File: config.mk
export PLATFORM = ihp-sg13g2
export DESIGN_NAME = lc3_control_fsm_flat
export DESIGN_NICKNAME = d
export VERILOG_FILES = /design/src/rtl/lc3_control_pkg.sv /design/src/rtl/lc3_control_fsm_if.sv /design/src/rtl/lc3_wait_timer.sv /design/src/rtl/lc3_control_fsm.sv /design/src/flat_wrapper.sv
export SDC_FILE = /design/constraint.sdc
export NUM_CORES = 1
export LEC_CHECK = 0
export ABC_AREA = 1
export BUFFER_PORTS_ARGS = -buffer_cell sg13g2_buf_2
export CAP_MARGIN = 20
export CORE_UTILIZATION = 49
export DETAILED_ROUTE_END_ITERATION = 10
export GPL_ROUTABILITY_DRIVEN = 0
export HOLD_SLACK_MARGIN = 0.08
export PLACE_DENSITY_LB_ADDON = 0.12
export SLEW_MARGIN = 20
export SYNTH_ARGS = -nofsm -noshare
export SYNTH_HDL_FRONTEND = slang
export SYNTH_SLANG_ARGS = --single-unit
File: constraint.sdc
create_clock -name clock -period 1.4 [get_ports clock]
set_clock_uncertainty 0.05 [all_clocks]
set_input_delay 0.07 -clock clock [delete_from_list [all_inputs] [get_ports clock]]
set_output_delay 0.07 -clock clock [all_outputs]
set_load 0.005 [all_outputs]
File: src/rtl/lc3_control_pkg.sv
// Shared types for the LC-3 control sequencer: one-hot state encoding, opcodes,
// memory-state encodings and small decode helpers.
package lc3_control_pkg;

  typedef enum logic [7:0] {
    StFetch     = 8'b0000_0001,
    StDecode    = 8'b0000_0010,
    StExecute   = 8'b0000_0100,
    StWriteback = 8'b0000_1000,
    StMemInd    = 8'b0001_0000,
    StMemRd     = 8'b0010_0000,
    StMemWr     = 8'b0100_0000,
    StUpdatePc  = 8'b1000_0000
  } state_e;

  typedef enum logic [1:0] {
    MemRead     = 2'd0,
    MemIndirect = 2'd1,
    MemWrite    = 2'd2,
    MemIdle     = 2'd3
  } mem_state_e;

  localparam logic [3:0] OpBr  = 4'b0000;
  localparam logic [3:0] OpAdd = 4'b0001;
  localparam logic [3:0] OpLd  = 4'b0010;
  localparam logic [3:0] OpSt  = 4'b0011;
  localparam logic [3:0] OpAnd = 4'b0101;
  localparam logic [3:0] OpLdr = 4'b0110;
  localparam logic [3:0] OpStr = 4'b0111;
  localparam logic [3:0] OpNot = 4'b1001;
  localparam logic [3:0] OpLdi = 4'b1010;
  localparam logic [3:0] OpSti = 4'b1011;
  localparam logic [3:0] OpJmp = 4'b1100;
  localparam logic [3:0] OpLea = 4'b1110;

  // Unlisted opcodes retire through UPDATE_PC as a NOP.
  function automatic state_e exec_next_state(logic [3:0] op);
    state_e nxt;
    case (op)
      OpAdd, OpAnd, OpNot, OpLea: nxt = StWriteback;
      OpLd, OpLdr:                nxt = StMemRd;
      OpLdi, OpSti:               nxt = StMemInd;
      OpSt, OpStr:                nxt = StMemWr;
      default:                    nxt = StUpdatePc;
    endcase
    return nxt;
  endfunction

  function automatic mem_state_e mem_state_of(state_e s);
    mem_state_e ms;
    case (s)
      StMemRd:  ms = MemRead;
      StMemInd: ms = MemIndirect;
      StMemWr:  ms = MemWrite;
      default:  ms = MemIdle;
    endcase
    return ms;
  endfunction

endpackage

File: src/rtl/lc3_control_fsm_if.sv
// Handshake and control bundle between the LC-3 sequencer (master) and the
// pipeline/memory side (slave).
interface lc3_control_fsm_if;
  logic        complete_instr;
  logic        complete_data;
  logic [15:0] IR_Exec;
  logic [2:0]  psr;
  logic        enable_fetch;
  logic        enable_decode;
  logic        enable_execute;
  logic        enable_writeback;
  logic        enable_updatePC;
  logic [1:0]  mem_state;
  logic        br_taken;
  logic        mem_timeout;
  logic [15:0] instr_count;

  modport master (
    input  complete_instr, complete_data, IR_Exec, psr,
    output enable_fetch, enable_decode, enable_execute, enable_writeback, enable_updatePC,
    output mem_state, br_taken, mem_timeout, instr_count
  );

  modport slave (
    output complete_instr, complete_data, IR_Exec, psr,
    input  enable_fetch, enable_decode, enable_execute, enable_writeback, enable_updatePC,
    input  mem_state, br_taken, mem_timeout, instr_count
  );
endinterface

File: src/rtl/lc3_wait_timer.sv
// Wait-state counter: cleared on state entry, counts while enabled, flags the
// cycle on which the configured limit is reached.
module lc3_wait_timer #(
  parameter int unsigned Width = 4
) (
  input  logic             clk_i,
  input  logic             rst_i,
  input  logic             clear_i,
  input  logic             count_en_i,
  input  logic [Width-1:0] limit_i,
  output logic             expired_o
);

  logic [Width-1:0] count_q;

  always_ff @(posedge clk_i) begin
    if (rst_i || clear_i) begin
      count_q <= '0;
    end else if (count_en_i) begin
      count_q <= count_q + Width'(1);
    end
  end

  // Counter starts at 0 on the first waiting cycle, so limit-1 marks the last allowed cycle.
  assign expired_o = count_en_i && (count_q == limit_i - Width'(1));

endmodule

File: src/rtl/lc3_control_fsm.sv
// LC-3 multicycle control sequencer: one-hot Moore FSM driving stage enables and
// memory handshakes, with wait-state abort and a retired-instruction counter.
module lc3_control_fsm
  import lc3_control_pkg::*;
#(
  parameter int unsigned MEM_WAIT_MAX   = 15,
  parameter int unsigned INSTR_WAIT_MAX = 15
) (
  input logic               clock,
  input logic               reset,
  lc3_control_fsm_if.master bus
);

  localparam int unsigned WaitMax = (MEM_WAIT_MAX > INSTR_WAIT_MAX) ? MEM_WAIT_MAX
                                                                    : INSTR_WAIT_MAX;
  localparam int unsigned CntW = ($clog2(WaitMax + 1) > 4) ? $clog2(WaitMax + 1) : 4;
  localparam logic [CntW-1:0] MemLimit   = CntW'(MEM_WAIT_MAX);
  localparam logic [CntW-1:0] InstrLimit = CntW'(INSTR_WAIT_MAX);

  state_e          state_q, state_d;
  mem_state_e      mem_state_q;
  logic            br_q, br_d;
  logic            timeout_q;
  logic [15:0]     instr_count_q;
  logic [3:0]      op_q;
  logic            wait_active, handshake, expired, timeout, state_change;
  logic [CntW-1:0] limit;
  logic            unused_ir_bits;

  assign wait_active  = state_q inside {StFetch, StMemInd, StMemRd, StMemWr};
  assign limit        = (state_q == StFetch) ? InstrLimit : MemLimit;
  assign handshake    = (state_q == StFetch) ? bus.complete_instr : bus.complete_data;
  assign timeout      = wait_active & expired & ~handshake;
  assign state_change = (state_d != state_q);

  lc3_wait_timer #(
    .Width (CntW)
  ) u_wait_timer (
    .clk_i      (clock),
    .rst_i      (reset),
    .clear_i    (state_change),
    .count_en_i (wait_active),
    .limit_i    (limit),
    .expired_o  (expired)
  );

  always_comb begin
    state_d = state_q;
    unique case (state_q)
      StFetch: begin
        if (bus.complete_instr) state_d = StDecode;
        else if (timeout)       state_d = StUpdatePc;
      end
      StDecode:    state_d = StExecute;
      StExecute:   state_d = exec_next_state(bus.IR_Exec[15:12]);
      StWriteback: state_d = StUpdatePc;
      StMemInd: begin
        if (bus.complete_data) state_d = (op_q == OpSti) ? StMemWr : StMemRd;
        else if (timeout)      state_d = StUpdatePc;
      end
      StMemRd: begin
        if (bus.complete_data) state_d = StWriteback;
        else if (timeout)      state_d = StUpdatePc;
      end
      StMemWr: begin
        if (bus.complete_data || timeout) state_d = StUpdatePc;
      end
      StUpdatePc:  state_d = StFetch;
      default:     state_d = StFetch;
    endcase
  end

  always_comb begin
    br_d = br_q;
    if (state_q == StExecute) begin
      case (bus.IR_Exec[15:12])
        OpBr:    br_d = |(bus.IR_Exec[11:9] & bus.psr);
        OpJmp:   br_d = 1'b1;
        default: br_d = 1'b0;
      endcase
    end
    // An aborted instruction must never redirect the PC.
    if (timeout) br_d = 1'b0;
  end

  always_ff @(posedge clock) begin
    if (reset) begin
      state_q       <= StFetch;
      mem_state_q   <= MemIdle;
      br_q          <= 1'b0;
      timeout_q     <= 1'b0;
      instr_count_q <= 16'h0000;
      op_q          <= 4'h0;
    end else begin
      state_q     <= state_d;
      mem_state_q <= mem_state_of(state_d);
      br_q        <= br_d;
      if (state_q == StExecute)  op_q <= bus.IR_Exec[15:12];
      if (timeout)               timeout_q <= 1'b1;
      if (state_q == StUpdatePc) instr_count_q <= instr_count_q + 16'd1;
    end
  end

  assign bus.enable_fetch     = ~reset & (state_q == StFetch);
  assign bus.enable_decode    = ~reset & (state_q == StDecode);
  assign bus.enable_execute   = ~reset & (state_q == StExecute);
  assign bus.enable_writeback = ~reset & (state_q == StWriteback);
  assign bus.enable_updatePC  = ~reset & (state_q == StUpdatePc);
  assign bus.mem_state        = reset ? MemIdle : mem_state_q;
  assign bus.br_taken         = br_q;
  assign bus.mem_timeout      = timeout_q;
  assign bus.instr_count      = instr_count_q;

  assign unused_ir_bits = ^bus.IR_Exec[8:0];

endmodule

File: src/flat_wrapper.sv
// flat-port wrapper written by rule: the top's interface ports become plain ports
module lc3_control_fsm_flat import lc3_control_pkg::*;
#(
  parameter int unsigned MEM_WAIT_MAX   = 15,
  parameter int unsigned INSTR_WAIT_MAX = 15
)
  (clock, reset, bus_complete_instr, bus_complete_data, bus_IR_Exec, bus_psr, bus_enable_fetch, bus_enable_decode, bus_enable_execute, bus_enable_writeback, bus_enable_updatePC, bus_mem_state, bus_br_taken, bus_mem_timeout, bus_instr_count);
  lc3_control_fsm_if bus_i ();
  input logic clock;
  input logic reset;
  input wire logic [$bits(bus_i.complete_instr)-1:0] bus_complete_instr;
  input wire logic [$bits(bus_i.complete_data)-1:0] bus_complete_data;
  input wire logic [$bits(bus_i.IR_Exec)-1:0] bus_IR_Exec;
  input wire logic [$bits(bus_i.psr)-1:0] bus_psr;
  output wire logic [$bits(bus_i.enable_fetch)-1:0] bus_enable_fetch;
  output wire logic [$bits(bus_i.enable_decode)-1:0] bus_enable_decode;
  output wire logic [$bits(bus_i.enable_execute)-1:0] bus_enable_execute;
  output wire logic [$bits(bus_i.enable_writeback)-1:0] bus_enable_writeback;
  output wire logic [$bits(bus_i.enable_updatePC)-1:0] bus_enable_updatePC;
  output wire logic [$bits(bus_i.mem_state)-1:0] bus_mem_state;
  output wire logic [$bits(bus_i.br_taken)-1:0] bus_br_taken;
  output wire logic [$bits(bus_i.mem_timeout)-1:0] bus_mem_timeout;
  output wire logic [$bits(bus_i.instr_count)-1:0] bus_instr_count;
  assign bus_i.complete_instr = bus_complete_instr;
  assign bus_i.complete_data = bus_complete_data;
  assign bus_i.IR_Exec = bus_IR_Exec;
  assign bus_i.psr = bus_psr;
  assign bus_enable_fetch = bus_i.enable_fetch;
  assign bus_enable_decode = bus_i.enable_decode;
  assign bus_enable_execute = bus_i.enable_execute;
  assign bus_enable_writeback = bus_i.enable_writeback;
  assign bus_enable_updatePC = bus_i.enable_updatePC;
  assign bus_mem_state = bus_i.mem_state;
  assign bus_br_taken = bus_i.br_taken;
  assign bus_mem_timeout = bus_i.mem_timeout;
  assign bus_instr_count = bus_i.instr_count;
  lc3_control_fsm #(.MEM_WAIT_MAX(MEM_WAIT_MAX), .INSTR_WAIT_MAX(INSTR_WAIT_MAX)) u_core (.clock(clock), .reset(reset), .bus(bus_i));
endmodule
File: ihp-sg13g2_excerpts/config.mk
# Excerpt of ihp-sg13g2/config.mk
# A value set with ?= is a default, which the design's own settings replace.
export DONT_USE_CELLS += \
sg13g2_lgcp_1 \
sg13g2_sighold \
sg13g2_slgcp_1 \
sg13g2_dfrbp_2
export IO_PLACER_V ?= Metal2
export IO_PLACER_H ?= Metal3
export CORE_MARGIN ?= 17.5
export PLACE_DENSITY ?= 0.65
export MIN_ROUTING_LAYER    ?= Metal2
export MAX_ROUTING_LAYER    ?= Metal5
File: ihp-sg13g2_excerpts/tech.lef
# Excerpt of ihp-sg13g2/lef/sg13g2_tech.lef
LAYER Metal2
  TYPE ROUTING ;
  DIRECTION VERTICAL ;
  PITCH 0.48 ;
  WIDTH 0.20 ;
END Metal2
LAYER Metal3
  TYPE ROUTING ;
  DIRECTION HORIZONTAL ;
  PITCH 0.42 ;
  WIDTH 0.20 ;
END Metal3
LAYER Metal4
  TYPE ROUTING ;
  DIRECTION VERTICAL ;
  PITCH 0.48 ;
  WIDTH 0.20 ;
END Metal4
LAYER Metal5
  TYPE ROUTING ;
  DIRECTION HORIZONTAL ;
  PITCH 0.42 ;
  WIDTH 0.20 ;
END Metal5
# Excerpt of ihp-sg13g2/lef/sg13g2_stdcell.lef
SITE CoreSite
  CLASS CORE ;
  SIZE 0.48 BY 3.78 ;
END CoreSite
File: ihp-sg13g2_excerpts/setRC.tcl
# Excerpt of ihp-sg13g2/setRC.tcl
# kohm/um and pF/um, for estimates until the routed wires are extracted.
set_layer_rc -layer Metal2 -resistance 2.53519E-03 -capacitance 1.69121E-04
set_layer_rc -layer Metal3 -resistance 1.54329E-03 -capacitance 1.82832E-04
set_layer_rc -layer Metal4 -resistance 6.31424E-04 -capacitance 1.66454E-04
set_layer_rc -layer Metal5 -resistance 6.84051E-04 -capacitance 8.57431E-05
set_wire_rc -signal -resistance 2.07259E-03 -capacitance 1.73072E-04
set_wire_rc -clock -resistance 2.48603E-03 -capacitance 1.44812E-04
File: ihp-sg13g2_excerpts/cells.lib
/* Excerpt of the cell library that the flow read, with its values unchanged. It holds, for a
   selection of cell families, the type with the most instances after synthesis of run 1. Some cells
   of the worst setup path after synthesis of run 1 are included. Some of that path's arcs have
   their delay table, in full. Other cells, attributes and tables are omitted. */
/* ihp-sg13g2/lib/sg13g2_stdcell_typ_1p20V_25C.lib */
library (sg13g2_stdcell_typ_1p20V_25C) {
  delay_model : table_lookup;
  capacitive_load_unit (1,pf);
  leakage_power_unit : "1pW";
  time_unit : "1ns";
  voltage_unit : "1V";
  input_threshold_pct_fall : 50;
  input_threshold_pct_rise : 50;
  nom_temperature : 25;
  nom_voltage : 1.2;
  output_threshold_pct_fall : 50;
  output_threshold_pct_rise : 50;
  slew_lower_threshold_pct_fall : 20;
  slew_lower_threshold_pct_rise : 20;
  slew_upper_threshold_pct_fall : 80;
  slew_upper_threshold_pct_rise : 80;
  operating_conditions (sg13g2_stdcell_typ_1p20V_25C) {
    process : 1;
    temperature : 25;
    voltage : 1.2;
  }
  lu_table_template (TIMING_DELAY_7x7ds1) {
    variable_1 : input_net_transition;
    variable_2 : total_output_net_capacitance;
  }
  cell (sg13g2_dfrbpq_1) {
    area : 48.9888;
    cell_leakage_power : 510.516;
    pin (Q) {
      direction : "output";
      function : "IQ";
    }
    pin (CLK) {
      direction : "input";
      capacitance : 0.00276968;
    }
    pin (D) {
      direction : "input";
      capacitance : 0.00141962;
    }
    pin (RESET_B) {
      direction : "input";
      capacitance : 0.00508666;
    }
    ff (IQ,IQN) {
      clear : "RESET_B'";
      clocked_on : "CLK";
      next_state : "D";
    }
  }
  cell (sg13g2_inv_1) {
    area : 5.4432;
    cell_leakage_power : 63.0032;
    pin (Y) {
      direction : "output";
      function : "!(A)";
    }
    pin (A) {
      direction : "input";
      capacitance : 0.00286745;
    }
  }
  cell (sg13g2_nand2_1) {
    area : 7.2576;
    cell_leakage_power : 81.2456;
    pin (Y) {
      direction : "output";
      function : "!(A*B)";
    }
    pin (A) {
      direction : "input";
      capacitance : 0.00288593;
    }
    pin (B) {
      direction : "input";
      capacitance : 0.00297812;
    }
  }
  cell (sg13g2_nand4_1) {
    area : 10.8864;
    pin (Y) {
      direction : "output";
      function : "!(A*B*C*D)";
      timing () {
        related_pin : "A";
        timing_sense : negative_unate;
        timing_type : combinational;
        cell_fall (TIMING_DELAY_7x7ds1) {
          index_1 ("0.0186, 0.0966, 0.174, 0.3294, 0.6408, 1.263, 2.5074");
          index_2 ("0.001, 0.0234, 0.039, 0.0648, 0.108, 0.18, 0.3");
          values ( \
            "0.0571422, 0.23621, 0.358715, 0.560983, 0.899797, 1.46363, 2.40448", \
            "0.0832838, 0.269501, 0.392465, 0.595222, 0.934148, 1.49842, 2.43911", \
            "0.101703, 0.302745, 0.426483, 0.629321, 0.968394, 1.53301, 2.47339", \
            "0.128065, 0.362824, 0.492718, 0.69756, 1.03638, 1.60097, 2.54196", \
            "0.166688, 0.458366, 0.607765, 0.829731, 1.17673, 1.74079, 2.68016", \
            "0.222943, 0.598115, 0.783269, 1.04512, 1.43144, 2.02012, 2.9652", \
            "0.306275, 0.798252, 1.03454, 1.36326, 1.83016, 2.50546, 3.51282" \
          );
        }
      }
    }
    pin (A) {
      direction : "input";
      capacitance : 0.00287103;
    }
    pin (B) {
      direction : "input";
      capacitance : 0.00301034;
    }
    pin (C) {
      direction : "input";
      capacitance : 0.00302907;
    }
    pin (D) {
      direction : "input";
      capacitance : 0.00299934;
    }
  }
  cell (sg13g2_nor2_1) {
    area : 7.2576;
    cell_leakage_power : 82.9235;
    pin (Y) {
      direction : "output";
      function : "!(A+B)";
    }
    pin (A) {
      direction : "input";
      capacitance : 0.00304068;
    }
    pin (B) {
      direction : "input";
      capacitance : 0.00291906;
    }
  }
  cell (sg13g2_nor3_2) {
    area : 16.3296;
    pin (Y) {
      direction : "output";
      function : "!(A+B+C)";
      timing () {
        related_pin : "C";
        timing_sense : negative_unate;
        timing_type : combinational;
        cell_rise (TIMING_DELAY_7x7ds1) {
          index_1 ("0.0186, 0.0966, 0.174, 0.3294, 0.6408, 1.263, 2.5074");
          index_2 ("0.001, 0.0468, 0.078, 0.1296, 0.216, 0.36, 0.6");
          values ( \
            "0.0462979, 0.253526, 0.390759, 0.617562, 0.997037, 1.62928, 2.68308", \
            "0.0695274, 0.282839, 0.420789, 0.648393, 1.02916, 1.66096, 2.71514", \
            "0.0837911, 0.313448, 0.451341, 0.678827, 1.05892, 1.69223, 2.74592", \
            "0.103388, 0.372808, 0.514885, 0.74282, 1.1224, 1.75539, 2.80949", \
            "0.131708, 0.469908, 0.631673, 0.872589, 1.25616, 1.88833, 2.94145", \
            "0.171893, 0.606864, 0.806901, 1.08925, 1.50625, 2.1514, 3.20189", \
            "0.229713, 0.794729, 1.05377, 1.40776, 1.91268, 2.63493, 3.73142" \
          );
        }
      }
    }
    pin (A) {
      direction : "input";
      capacitance : 0.00575969;
    }
    pin (B) {
      direction : "input";
      capacitance : 0.0057518;
    }
    pin (C) {
      direction : "input";
      capacitance : 0.00557185;
    }
  }
}
**Use of the excerpt's cells after synthesis of run 1**

Cells by type:

| library cell | count | area of all instances (µm²) |
|---|---|---|
| nor2_1 | 40 | 290.3 |
| inv_1 | 37 | 201.4 |
| dfrbpq_1 | 36 | 1,763.6 |
| nand2_1 | 32 | 232.2 |
| nand4_1 | 6 | 65.3 |
| nor3_2 | 3 | 49.0 |
| types not in the excerpt (16) | 94 | 896.3 |
| all cells | 248 | 3,498.1 |

**Worst setup path after synthesis of run 1, arc by arc**

No wires, ideal clock.

- Path kind: register to register
- Launch clock arrival: 0.0000 ns

Arc by arc:

| library cell | timing arc | edge in and out | slew at the input (ns) | fanout | load (pF) | arc delay (ns) | output arrival (ns) |
|---|---|---|---|---|---|---|---|
| dfrbpq_1 | CLK->Q | rise->fall | 0.0000 | 4 | 0.0139 | 0.1769 | 0.1769 |
| nor2_2 | A->Y | fall->rise | 0.0515 | 3 | 0.0118 | 0.0829 | 0.2598 |
| nand2_2 | B->Y | rise->fall | 0.0698 | 5 | 0.0179 | 0.0890 | 0.3489 |
| nor2_2 | A->Y | fall->rise | 0.0716 | 4 | 0.0117 | 0.0897 | 0.4386 |
| nand4_1 | A->Y | rise->fall | 0.0700 | 3 | 0.0111 | 0.1569 | 0.5955 |
| nor3_2 | C->Y | fall->rise | 0.1600 | 4 | 0.0118 | 0.1348 | 0.7304 |
| nand4_1 | A->Y | rise->fall | 0.1281 | 3 | 0.0111 | 0.1771 | 0.9075 |
| nor2_1 | B->Y | fall->rise | 0.1669 | 3 | 0.0086 | 0.1248 | 1.0322 |
| and2_1 | A->X | rise->rise | 0.1108 | 2 | 0.0060 | 0.1179 | 1.1501 |
| nor2_1 | B->Y | rise->fall | 0.0406 | 1 | 0.0028 | 0.0327 | 1.1828 |
| nor3_1 | C->Y | fall->rise | 0.0272 | 1 | 0.0014 | 0.0614 | 1.2442 |

- Arrival time: 1.2442 ns
- Data required time: 1.2205 ns
- Setup slack: -0.0237 ns

==> results.cfg, run 1 <==
[run_status]
run_status = finished with violations
violations_in_the_final_reports = negative setup slack

[detailed_routing]
routed-via-count = 1958
drc = 0
detail_route.iter0.violations = 107
viasPerCell = 4.90
wirelength_mm = 7.07
avgRoutedWirePerCell_um = 17.7
detail_route.first_pass.iterations = 4
ant_nets = 0

[setup_path]
setup.worst_path.start_class = register
timing.reg2reg.setup_slack_ns = -0.11
crit_start = u_core.state_q[6]
r2r_start = u_core.state_q[6]
r2r-end = u_core.bus.instr_count[13]
worstSetupPathType = register to register
arrival_time_worst_endpoint_ns = 1.56
crit_path_end = u_core.bus.instr_count[13]
cp.required_ns = 1.45
end_kind = register
length_in_cells_of_the_worst_reg_to_reg_path = 14
path_max_fanout = 4

[sta]
drv_fanout = 0
post-route-worst-setup-slack_ns = -0.110
fin_hold_ws_ns = 0.105
post-route-min-period_ns = 1.51
relSlewSlack = 0.922
totalNegativeSetupSlack_ns = -0.501
timing.final.max_slew_violations = 0
portion_of_the_clock_cycle_consumed_by_the_worst_path_in_the_final_layout = 1.08
finalSetupViolations = 9
achievable-frequency_mhz = 662
finalHoldViolations = 0
worst_pin_slew_ns = 0.197
rsz0062_at_grt = yes

[cells_and_area]
antennaDiodeCount = 0
share_of_post_route_cells_with_drive_strength_above_1 = 0.210
syn_to_final_growth_pct = 39.9
postLayoutCoreUtil = 0.734
final_net_count = 421
final_cell_count_no_fill = 400
fin_area_sq_um = 4900

[placement]
dp_hpwl_mm = 5.35
io_buffers = 38
pre_cts_slack_ns = -0.155
placed_cells = 373
total_placed_instance_area_sq_um = 4480

[logic_synthesis]
synth_seq_cells = 36
synth_area_per_cell_sq_um = 14.1
synthesis.instances = 248
yosysSeqAreaShare = 0.504
post_synth_instance_area_sq_um = 3500
post_synth_num_cell_types = 22
synth_warnings = 1

[global_routing]
globalRoute.busiestLayer = Metal2
grt_first_pass_wirelength_mm = 11.1
first_global_vias = 1917
grtUsageTotal = 0.0705
antenna_found_initial = 0
metal4_usage_grt = 0
global_route_metal3_usage = 0.0967
groute.layer.metal2.usage = 0.198
grt-ovfl-total = 0
maximum_number_of_pins_on_one_net_before_global_route_repair = 9

[clocking]
clkSlewWorstSetupHoldPaths_ns = 0.04
root_buffer = sg13g2_buf_4
clkSinkCount = 36
worstSkewPairLatency_ns = 0.22
ctsHtreeMaxLevel = 3
tritoncts = done
cts_made_buffers = 9
max-clock-path-buffers = 2

[floorplanning]
floorplan.die.width_um = 119
io_pins = 48
die_area_sq_um = 14300
die_height_um = 119
num_tap_cells = 0
rows = 21
placeableCoreArea_sq_um = 6670
initial_utilization = 0.525

[pwr]
p_leak_nw = 128
max-vdd-ir-drop_mv = 6.49
total_power_mw = 2.04
power_density_nw_per_um2 = 417

[run]
drv_cap = 0

[hold_path]
min-delay-path-class = primary input to register
[worst max-delay path, stage by stage (launching register included)]
cell	delay, ns
sg13g2_dfrbpq_2	0.20
sg13g2_buf_2	0.08
sg13g2_nor2_2	0.06
sg13g2_nand2_2	0.05
sg13g2_nor2_2	0.06
sg13g2_nand4_1	0.10
sg13g2_buf_2	0.11
sg13g2_nor3_2	0.08
sg13g2_nand4_1	0.12
sg13g2_buf_2	0.13
sg13g2_buf_8	0.08
sg13g2_nor2_2	0.06
sg13g2_and2_1	0.11
sg13g2_nor2_1	0.04
sg13g2_nor3_1	0.07
[cells in the mapped netlist]
library cell | count | area share
sg13g2_buf_1 | 4 | 0.0083
sg13g2_nor4_1 | 2 | 0.0062
sg13g2_nor2_1 | 40 | 0.083
sg13g2_nor3_2 | 3 | 0.014
sg13g2_a221oi_1 | 1 | 0.0041
sg13g2_dfrbpq_1 | 36 | 0.50
sg13g2_nor2_2 | 3 | 0.0093
sg13g2_o21ai_1 | 7 | 0.018
sg13g2_and2_1 | 7 | 0.018
sg13g2_nand3b_1 | 2 | 0.0073
sg13g2_nor3_1 | 26 | 0.067
sg13g2_nand2_2 | 4 | 0.012
sg13g2_nand2_1 | 32 | 0.066
sg13g2_a21oi_1 | 9 | 0.023
sg13g2_inv_1 | 37 | 0.058
sg13g2_nand4_1 | 6 | 0.019
sg13g2_a22oi_1 | 1 | 0.0031
sg13g2_nand2b_1 | 6 | 0.016
sg13g2_nor2b_1 | 4 | 0.010
sg13g2_tiehi | 1 | 0.0021
sg13g2_xnor2_1 | 4 | 0.017
sg13g2_nand3_1 | 13 | 0.034
[timing repair]
item                                    CTS  global route
gates resized for setup                  12            13
setup buffers                             7             2
endpoints found under the setup margin   13            18
hold buffers                              6             0
pin swaps                                 6             4
hold endpoints to repair                  8             0
[cells by family after synthesis]
family	Yosys count	synth area share
AOI/OAI and AO/OA	18	0.0487
DFF	36	0.504
and+or+nand+nor	148	0.363
buffers and inverters	41	0.0659
other	1	0.00207
xor gates and xnor gates	4	0.0166
[final cells by class]
type	count	area [sq um]
clock buffers	9	131
clock inverters	4	21.8
fillers	351	1770
inverters	37	201
multi-input cells	170	1570
flip-flops and latches	36	1770
tie cells	36	261
repair buffers	108	936
[layout by cell type, fill, tap and decap left out, types with 4 or more instances in the layout]
cell,Yosys,final
sg13g2_nor3_1,26,26
sg13g2_nand3_1,13,13
sg13g2_buf_4,0,9
sg13g2_nor2_2,3,11
sg13g2_nand2_1,32,30
sg13g2_tiehi,1,36
sg13g2_dlygate4sd3_1,0,6
sg13g2_buf_1,4,56
sg13g2_nand2b_1,6,5
sg13g2_dfrbpq_1,36,33
sg13g2_xnor2_1,4,4
sg13g2_nand2_2,4,6
sg13g2_buf_2,0,45
sg13g2_inv_1,37,41
sg13g2_and2_1,7,7
sg13g2_a21oi_1,9,7
sg13g2_o21ai_1,7,7
sg13g2_nor2_1,40,32
sg13g2_nand4_1,6,6
[layer usage]
metal   wire length (um)  vias up  share of wire
Metal3              2670       34           0.38
Metal4               170        0          0.024
Metal5                 0        -              0
Metal1                 -     1092              -
Metal2              4230      832           0.60
[sequential cells by signal, indices dropped and copies added (netlist names)]
register,count
u_core.op_q,4
u_core.state_q,8
u_core.mem_state_q,2
u_core.u_wait_timer.count_q,4
u_core.bus.instr_count,16
u_core.bus.mem_timeout,1
u_core.bus.br_taken,1
[report_power, final]
part	internal [mW]	switching (mW)	total [mW]
combinational	0.0661	0.0877	0.154
sequential	1.40	0.00735	1.40
clock	0.244	0.237	0.481
[worst min path at each step]
stage / from / endpoint / cells after the start
3_5_place_dp: bus_complete_instr / u_core.state_q[1] / 3
4_1_cts: bus_complete_data / u_core.state_q[3] / 3
5_1_grt: bus_complete_data / u_core.state_q[3] / 3
2_1_floorplan: bus_complete_instr / u_core.state_q[1] / 2
3_3_place_gp: bus_complete_instr / u_core.state_q[1] / 3
6_report: bus_complete_data / u_core.state_q[3] / 3
No activity file was read; power rests on OpenSTA's default activity.
==> run 2, diff against run 1 <==
--- a/config.mk
+++ b/config.mk
@@ -12,8 +12,7 @@
 export DETAILED_ROUTE_END_ITERATION = 10
 export GPL_ROUTABILITY_DRIVEN = 0
 export HOLD_SLACK_MARGIN = 0.08
-export PLACE_DENSITY_LB_ADDON = 0.12
-export SLEW_MARGIN = 20
+export PLACE_DENSITY = 0.83
 export SYNTH_ARGS = -nofsm -noshare
 export SYNTH_HDL_FRONTEND = slang
 export SYNTH_SLANG_ARGS = --single-unit
==> results.cfg, run 2 (synthesis gave the netlist of run 1 again) <==
[cells_and_area]
layout.cells.most_common_list = sg13g2_buf_1 (54), sg13g2_buf_2 (48), sg13g2_inv_1 (38)
final_net_count = 422
antennaDiodeCount = 0
mostFrequentLayoutCell = sg13g2_buf_1
share_of_post_route_cells_with_drive_strength_above_1 = 0.259
largest_register_ffs = 16
syn_to_final_growth_pct = 41.8
fin_area_sq_um = 4960

[detailed_routing]
routed-via-count = 2060
avgRoutedWirePerCell_um = 19.0
ant_nets = 0
detail_route.iter0.violations = 222
drc = 0
viasPerCell = 5.14
wirelength_mm = 7.62
detail_route.first_pass.iterations = 4

[clocking]
worstSkewPairLatency_ns = 0.22
root_buffer = sg13g2_buf_4
max-clock-path-buffers = 2
clkSinkCount = 36
clkSlewWorstSetupHoldPaths_ns = 0.04
cts_made_buffers = 9
ctsHtreeMaxLevel = 3
tritoncts = done

[pwr]
total_switching_power_uw = 338
swShare = 0.165
total_power_mw = 2.05
max-vdd-ir-drop_mv = 6.72
power_density_nw_per_um2 = 413
pwr-share-clk = 0.235
p_leak_nw = 139
seq_power_share = 0.686
pwr-share-comb = 0.079
intPower_mw = 1.71

[floorplanning]
num_tap_cells = 0
io_pins = 48
die_area_sq_um = 14300
rows = 21
placeableCoreArea_sq_um = 6670
die_height_um = 119
floorplan.die.width_um = 119
initial_utilization = 0.525

[sta]
portion_of_the_clock_cycle_consumed_by_the_worst_path_in_the_final_layout = 1.09
relSlewSlack = 0.921
post-route-worst-setup-slack_ns = -0.129
post-route-min-period_ns = 1.53
rsz0062_at_grt = yes
finalHoldViolations = 0
timing.final.max_slew_violations = 0
totalNegativeSetupSlack_ns = -0.725
finalSetupViolations = 9
achievable-frequency_mhz = 654
worst_pin_slew_ns = 0.199
fin_hold_ws_ns = 0.108
drv_fanout = 0

[setup_path]
crit_chain = nor2_2, buf_2, nand3_1, a21oi_2, nand2b_2, inv_2, nand3b_1, nand4_1, nor2_1, nand2_2, nor3_2
crit_path_end = u_core.u_wait_timer.count_q[3]
end_kind = register
arrival_time_worst_endpoint_ns = 1.57
crit_path_top_delay_cell = sg13g2_dfrbpq_2
length_in_cells_of_the_worst_reg_to_reg_path = 11
path_max_fanout = 4
timing.reg2reg.setup_slack_ns = -0.13
crit_start = u_core.state_q[7]
r2r_start = u_core.state_q[7]
r2r-end = u_core.u_wait_timer.count_q[3]
setup.worst_path.start_class = register
cp.required_ns = 1.44
worstSetupPathType = register to register
cpPeakStageDelay_ns = 0.20

[placement]
dp_hpwl_mm = 5.24
io_buffers = 38
total_placed_instance_area_sq_um = 4410

[global_routing]
grt-ovfl-total = 0
grtUsageTotal = 0.0722
groute.layer.metal2.usage = 0.202
globalRoute.busiestLayer = Metal2
maximum_number_of_pins_on_one_net_before_global_route_repair = 9
antenna_found_initial = 0
first_global_vias = 1898
global_route_metal3_usage = 0.0970
metal4_usage_grt = 0.00300
grt_first_pass_wirelength_mm = 11.4

[hold_path]
min-delay-path-class = primary input to register
timing.hold.worst_path_depth = 3
hold_start = bus_complete_data

[run_status]
violations_in_the_final_reports = negative setup slack
run_status = finished with violations

[run]
drv_cap = 0
run 2: cell count changes in the layout (fill, tap and decap cells not counted), sizes merged:
cell  delta
buf      +1
run 2: area by class of cell:
type                       count  area (sq um)
clock buffer                   9           131
multi-input combinational    170          1630
clock inverter                 4          21.8
tie                           36           261
timing repair buffer         109           940
fill                         287          1710
inverter                      37           207
sequential                    36          1770
run 2: repair_timing:
item | 4_1_cts | 5_1_grt
setup buffers | 10 | 10
pin swaps | 7 | 14
cloned | 0 | 0
endpoints found under the setup margin | 13 | 16
gates resized for setup | 23 | 23
endpoints found under the hold margin | 8 | 0
hold buffers | 6 | 0
run 2: worst max-delay path: cells and delay by family (launching register included):
kind | cells | cell delay, ns
DFF | 1 | 0.20
and+or+nand+nor | 8 | 0.87
buffers and inverters | 2 | 0.15
AOI/OAI and AO/OA | 1 | 0.13
run 2: worst min-delay path by stage:
stage / end
after floorplan: u_core.state_q[1]
after global placement: u_core.state_q[1]
after detailed placement: u_core.state_q[1]
after CTS: u_core.state_q[3]
after global routing: u_core.state_q[3]
final: u_core.state_q[3]
run 2: layer usage:
metal	wire, um	up-vias	share of wire
Metal3	2790	99	0.37
Metal2	4200	861	0.55
Metal4	624	2	0.082
Metal1	-	1098	-
Metal5	4	-	0.00053
run 2: through the flow:
stage                     worst slack [ns]  std cells  utilization
after floorplan                    -0.0237        283            -
after global placement              -0.109        364        0.661
after detailed placement            -0.176        364        0.661
after CTS                          -0.0235        392        0.720
after global routing                -0.243        401        0.744
final                               -0.129        401        0.744
run 2: power groups by stage:
stage          combinational [mW]  sequential, mW  clock, mW
2_1_floorplan              0.0767            1.42          0
5_1_grt                     0.182            1.40      0.533
3_5_place_dp                0.128            1.42          0
6_report                    0.162            1.40      0.481
3_3_place_gp                0.124            1.42          0
4_1_cts                     0.146            1.40      0.495
==> run 3, diff against run 2 <==
--- a/config.mk
+++ b/config.mk
@@ -8,11 +8,11 @@
 export ABC_AREA = 1
 export BUFFER_PORTS_ARGS = -buffer_cell sg13g2_buf_2
 export CAP_MARGIN = 20
-export CORE_UTILIZATION = 49
+export CORE_UTILIZATION = 58
 export DETAILED_ROUTE_END_ITERATION = 10
 export GPL_ROUTABILITY_DRIVEN = 0
-export HOLD_SLACK_MARGIN = 0.08
-export PLACE_DENSITY = 0.83
+export HOLD_SLACK_MARGIN = 0.03
+export PLACE_DENSITY = 0.92
 export SYNTH_ARGS = -nofsm -noshare
 export SYNTH_HDL_FRONTEND = slang
 export SYNTH_SLANG_ARGS = --single-unit
==> constraint.sdc (replaced) <==
create_clock -name clock -period 2 [get_ports clock]
set_clock_uncertainty 0.05 [all_clocks]
set_input_delay 0.1 -clock clock [delete_from_list [all_inputs] [get_ports clock]]
set_output_delay 0.1 -clock clock [all_outputs]
set_load 0.005 [all_outputs]
==> results.cfg, run 3 (synthesis gave the netlist of run 1 again) <==
[run_status]
run_status = finished clean

[detailed_routing]
detail_route.iter0.violations = 122
drc = 0
wirelength_mm = 6.09
detail_route.first_pass.iterations = 4
viasPerCell = 5.24
ant_nets = 0
routed-via-count = 1762
avgRoutedWirePerCell_um = 18.1

[setup_path]
worstSetupPathType = register to register
crit_path_top_delay_cell = sg13g2_dfrbpq_1
critical-path-top-cell-by-count = sg13g2_nand2_1
path_max_fanout = 6
setup.worst_path.start_class = register
cpPeakStageDelay_ns = 0.22
cp.required_ns = 2.05
r2r_start = u_core.state_q[6]
end_kind = register
crit_start = u_core.state_q[6]
arrival_time_worst_endpoint_ns = 1.76
crit_chain = nor2_1, nand2_1, inv_1, nand2_2, nand2_1, nand2_1, nor2_1, nand2_1, nand3_1, nand2b_1, nand2_1, nand2b_1, nor2b_1, nor3_1

[sta]
finalSetupViolations = 0
totalNegativeSetupSlack_ns = 0
portion_of_the_clock_cycle_consumed_by_the_worst_path_in_the_final_layout = 0.857
finalHoldViolations = 0
fin_hold_ws_ns = 0.0594
achievable-frequency_mhz = 583
timing.final.max_slew_violations = 0
post-route-worst-setup-slack_ns = 0.286
worst_pin_slew_ns = 0.314
rsz0062_at_grt = no
drv_fanout = 0
relSlewSlack = 0.875
post-route-min-period_ns = 1.71

[floorplanning]
placeableCoreArea_sq_um = 5840
floorplan.die.width_um = 113
die_area_sq_um = 12700
die_height_um = 113
initial_utilization = 0.599
io_pins = 48
rows = 20
num_tap_cells = 0

[global_routing]
first_global_vias = 1732
grtUsageTotal = 0.0694
grt_first_pass_wirelength_mm = 9.90
antenna_found_initial = 0
grt-ovfl-total = 0
maximum_number_of_pins_on_one_net_before_global_route_repair = 9

[cells_and_area]
share_of_post_route_cells_with_drive_strength_above_1 = 0.170
layout.cells.most_common_list = sg13g2_inv_1 (41), sg13g2_nor2_1 (40), sg13g2_buf_2 (38)
final_net_count = 357
mostFrequentLayoutCell = sg13g2_inv_1
fin_area_sq_um = 4280
fillCellCount = 278
largest_register_ffs = 16
syn_to_final_growth_pct = 22.4
antennaDiodeCount = 0

[clocking]
worstSkewPairLatency_ns = 0.22
ctsHtreeMaxLevel = 3
cts_made_buffers = 9
root_buffer = sg13g2_buf_4
cts.repair_timing.setup_buffer_count = 0
tritoncts = done
clkSinkCount = 36
clkSlewWorstSetupHoldPaths_ns = 0.04
max-clock-path-buffers = 2

[placement]
total_placed_instance_area_sq_um = 4100
pre_cts_slack_ns = 0.329
io_buffers = 38
dp_hpwl_mm = 4.81

[pwr]
p_leak_nw = 116
total_power_mw = 1.40
power_density_nw_per_um2 = 327
max-vdd-ir-drop_mv = 2.51

[hold_path]
hold_start = bus_IR_Exec[14]
min-delay-path-class = primary input to register

[run]
drv_cap = 0
run 3: path summary, 6_finish.rpt:
| check | end | slack [ns] | cells after the start |
|---|---|---|---|
| worst max-delay path | u_core.u_wait_timer.count_q[1] | 0.29 | 14 |
| worst min-delay path | u_core.op_q[2] | 0.06 | 3 |
| worst max register to register | u_core.u_wait_timer.count_q[1] | 0.29 | 14 |
| worst min register to register | u_core.op_q[2] | 0.25 | 2 |
run 3: cell type report:
cell class | instances | area (sq um) | share of cell area
clock buffer | 9 | 131 | 0.0305
clock inverter | 4 | 21.8 | 0.00508
inverter | 37 | 201 | 0.0470
multi-input combinational | 170 | 1500 | 0.350
sequential | 36 | 1760 | 0.412
tie | 36 | 261 | 0.0610
timing repair buffer | 44 | 406 | 0.0949
run 3: what timing repair did:
item / in CTS / in global routing
hold endpoints to repair: 4 / 0
endpoints found under the setup margin: 0 / 0
hold buffers: 2 / 0
resized for setup: 0 / 0
run 3: power by group:
part	switching, mW	internal [mW]
combinational	0.0503	0.0302
clock	0.167	0.171
sequential	0.00548	0.977
run 3: metal layers:
layer	GRT usage	routed length, um	vias to the layer above
Metal5	0	0	-
Metal1	-	-	964
Metal3	0.0944	2240	54
Metal4	0	246	0
Metal2	0.196	3610	744
run 3: per-stage QoR:
stage | utilization | cells
4_1_cts | 0.733 | 336
5_1_grt | 0.733 | 336
3_5_place_dp | 0.701 | 321
6_report | 0.733 | 336
3_3_place_gp | 0.701 | 321
2_1_floorplan | - | 283
run 3: critical path, delay by kind of cell, from the launching register on:
family,cells,cell delay (ns)
flops,1,0.22
simple gates,13,1.24
buf+inv,1,0.07
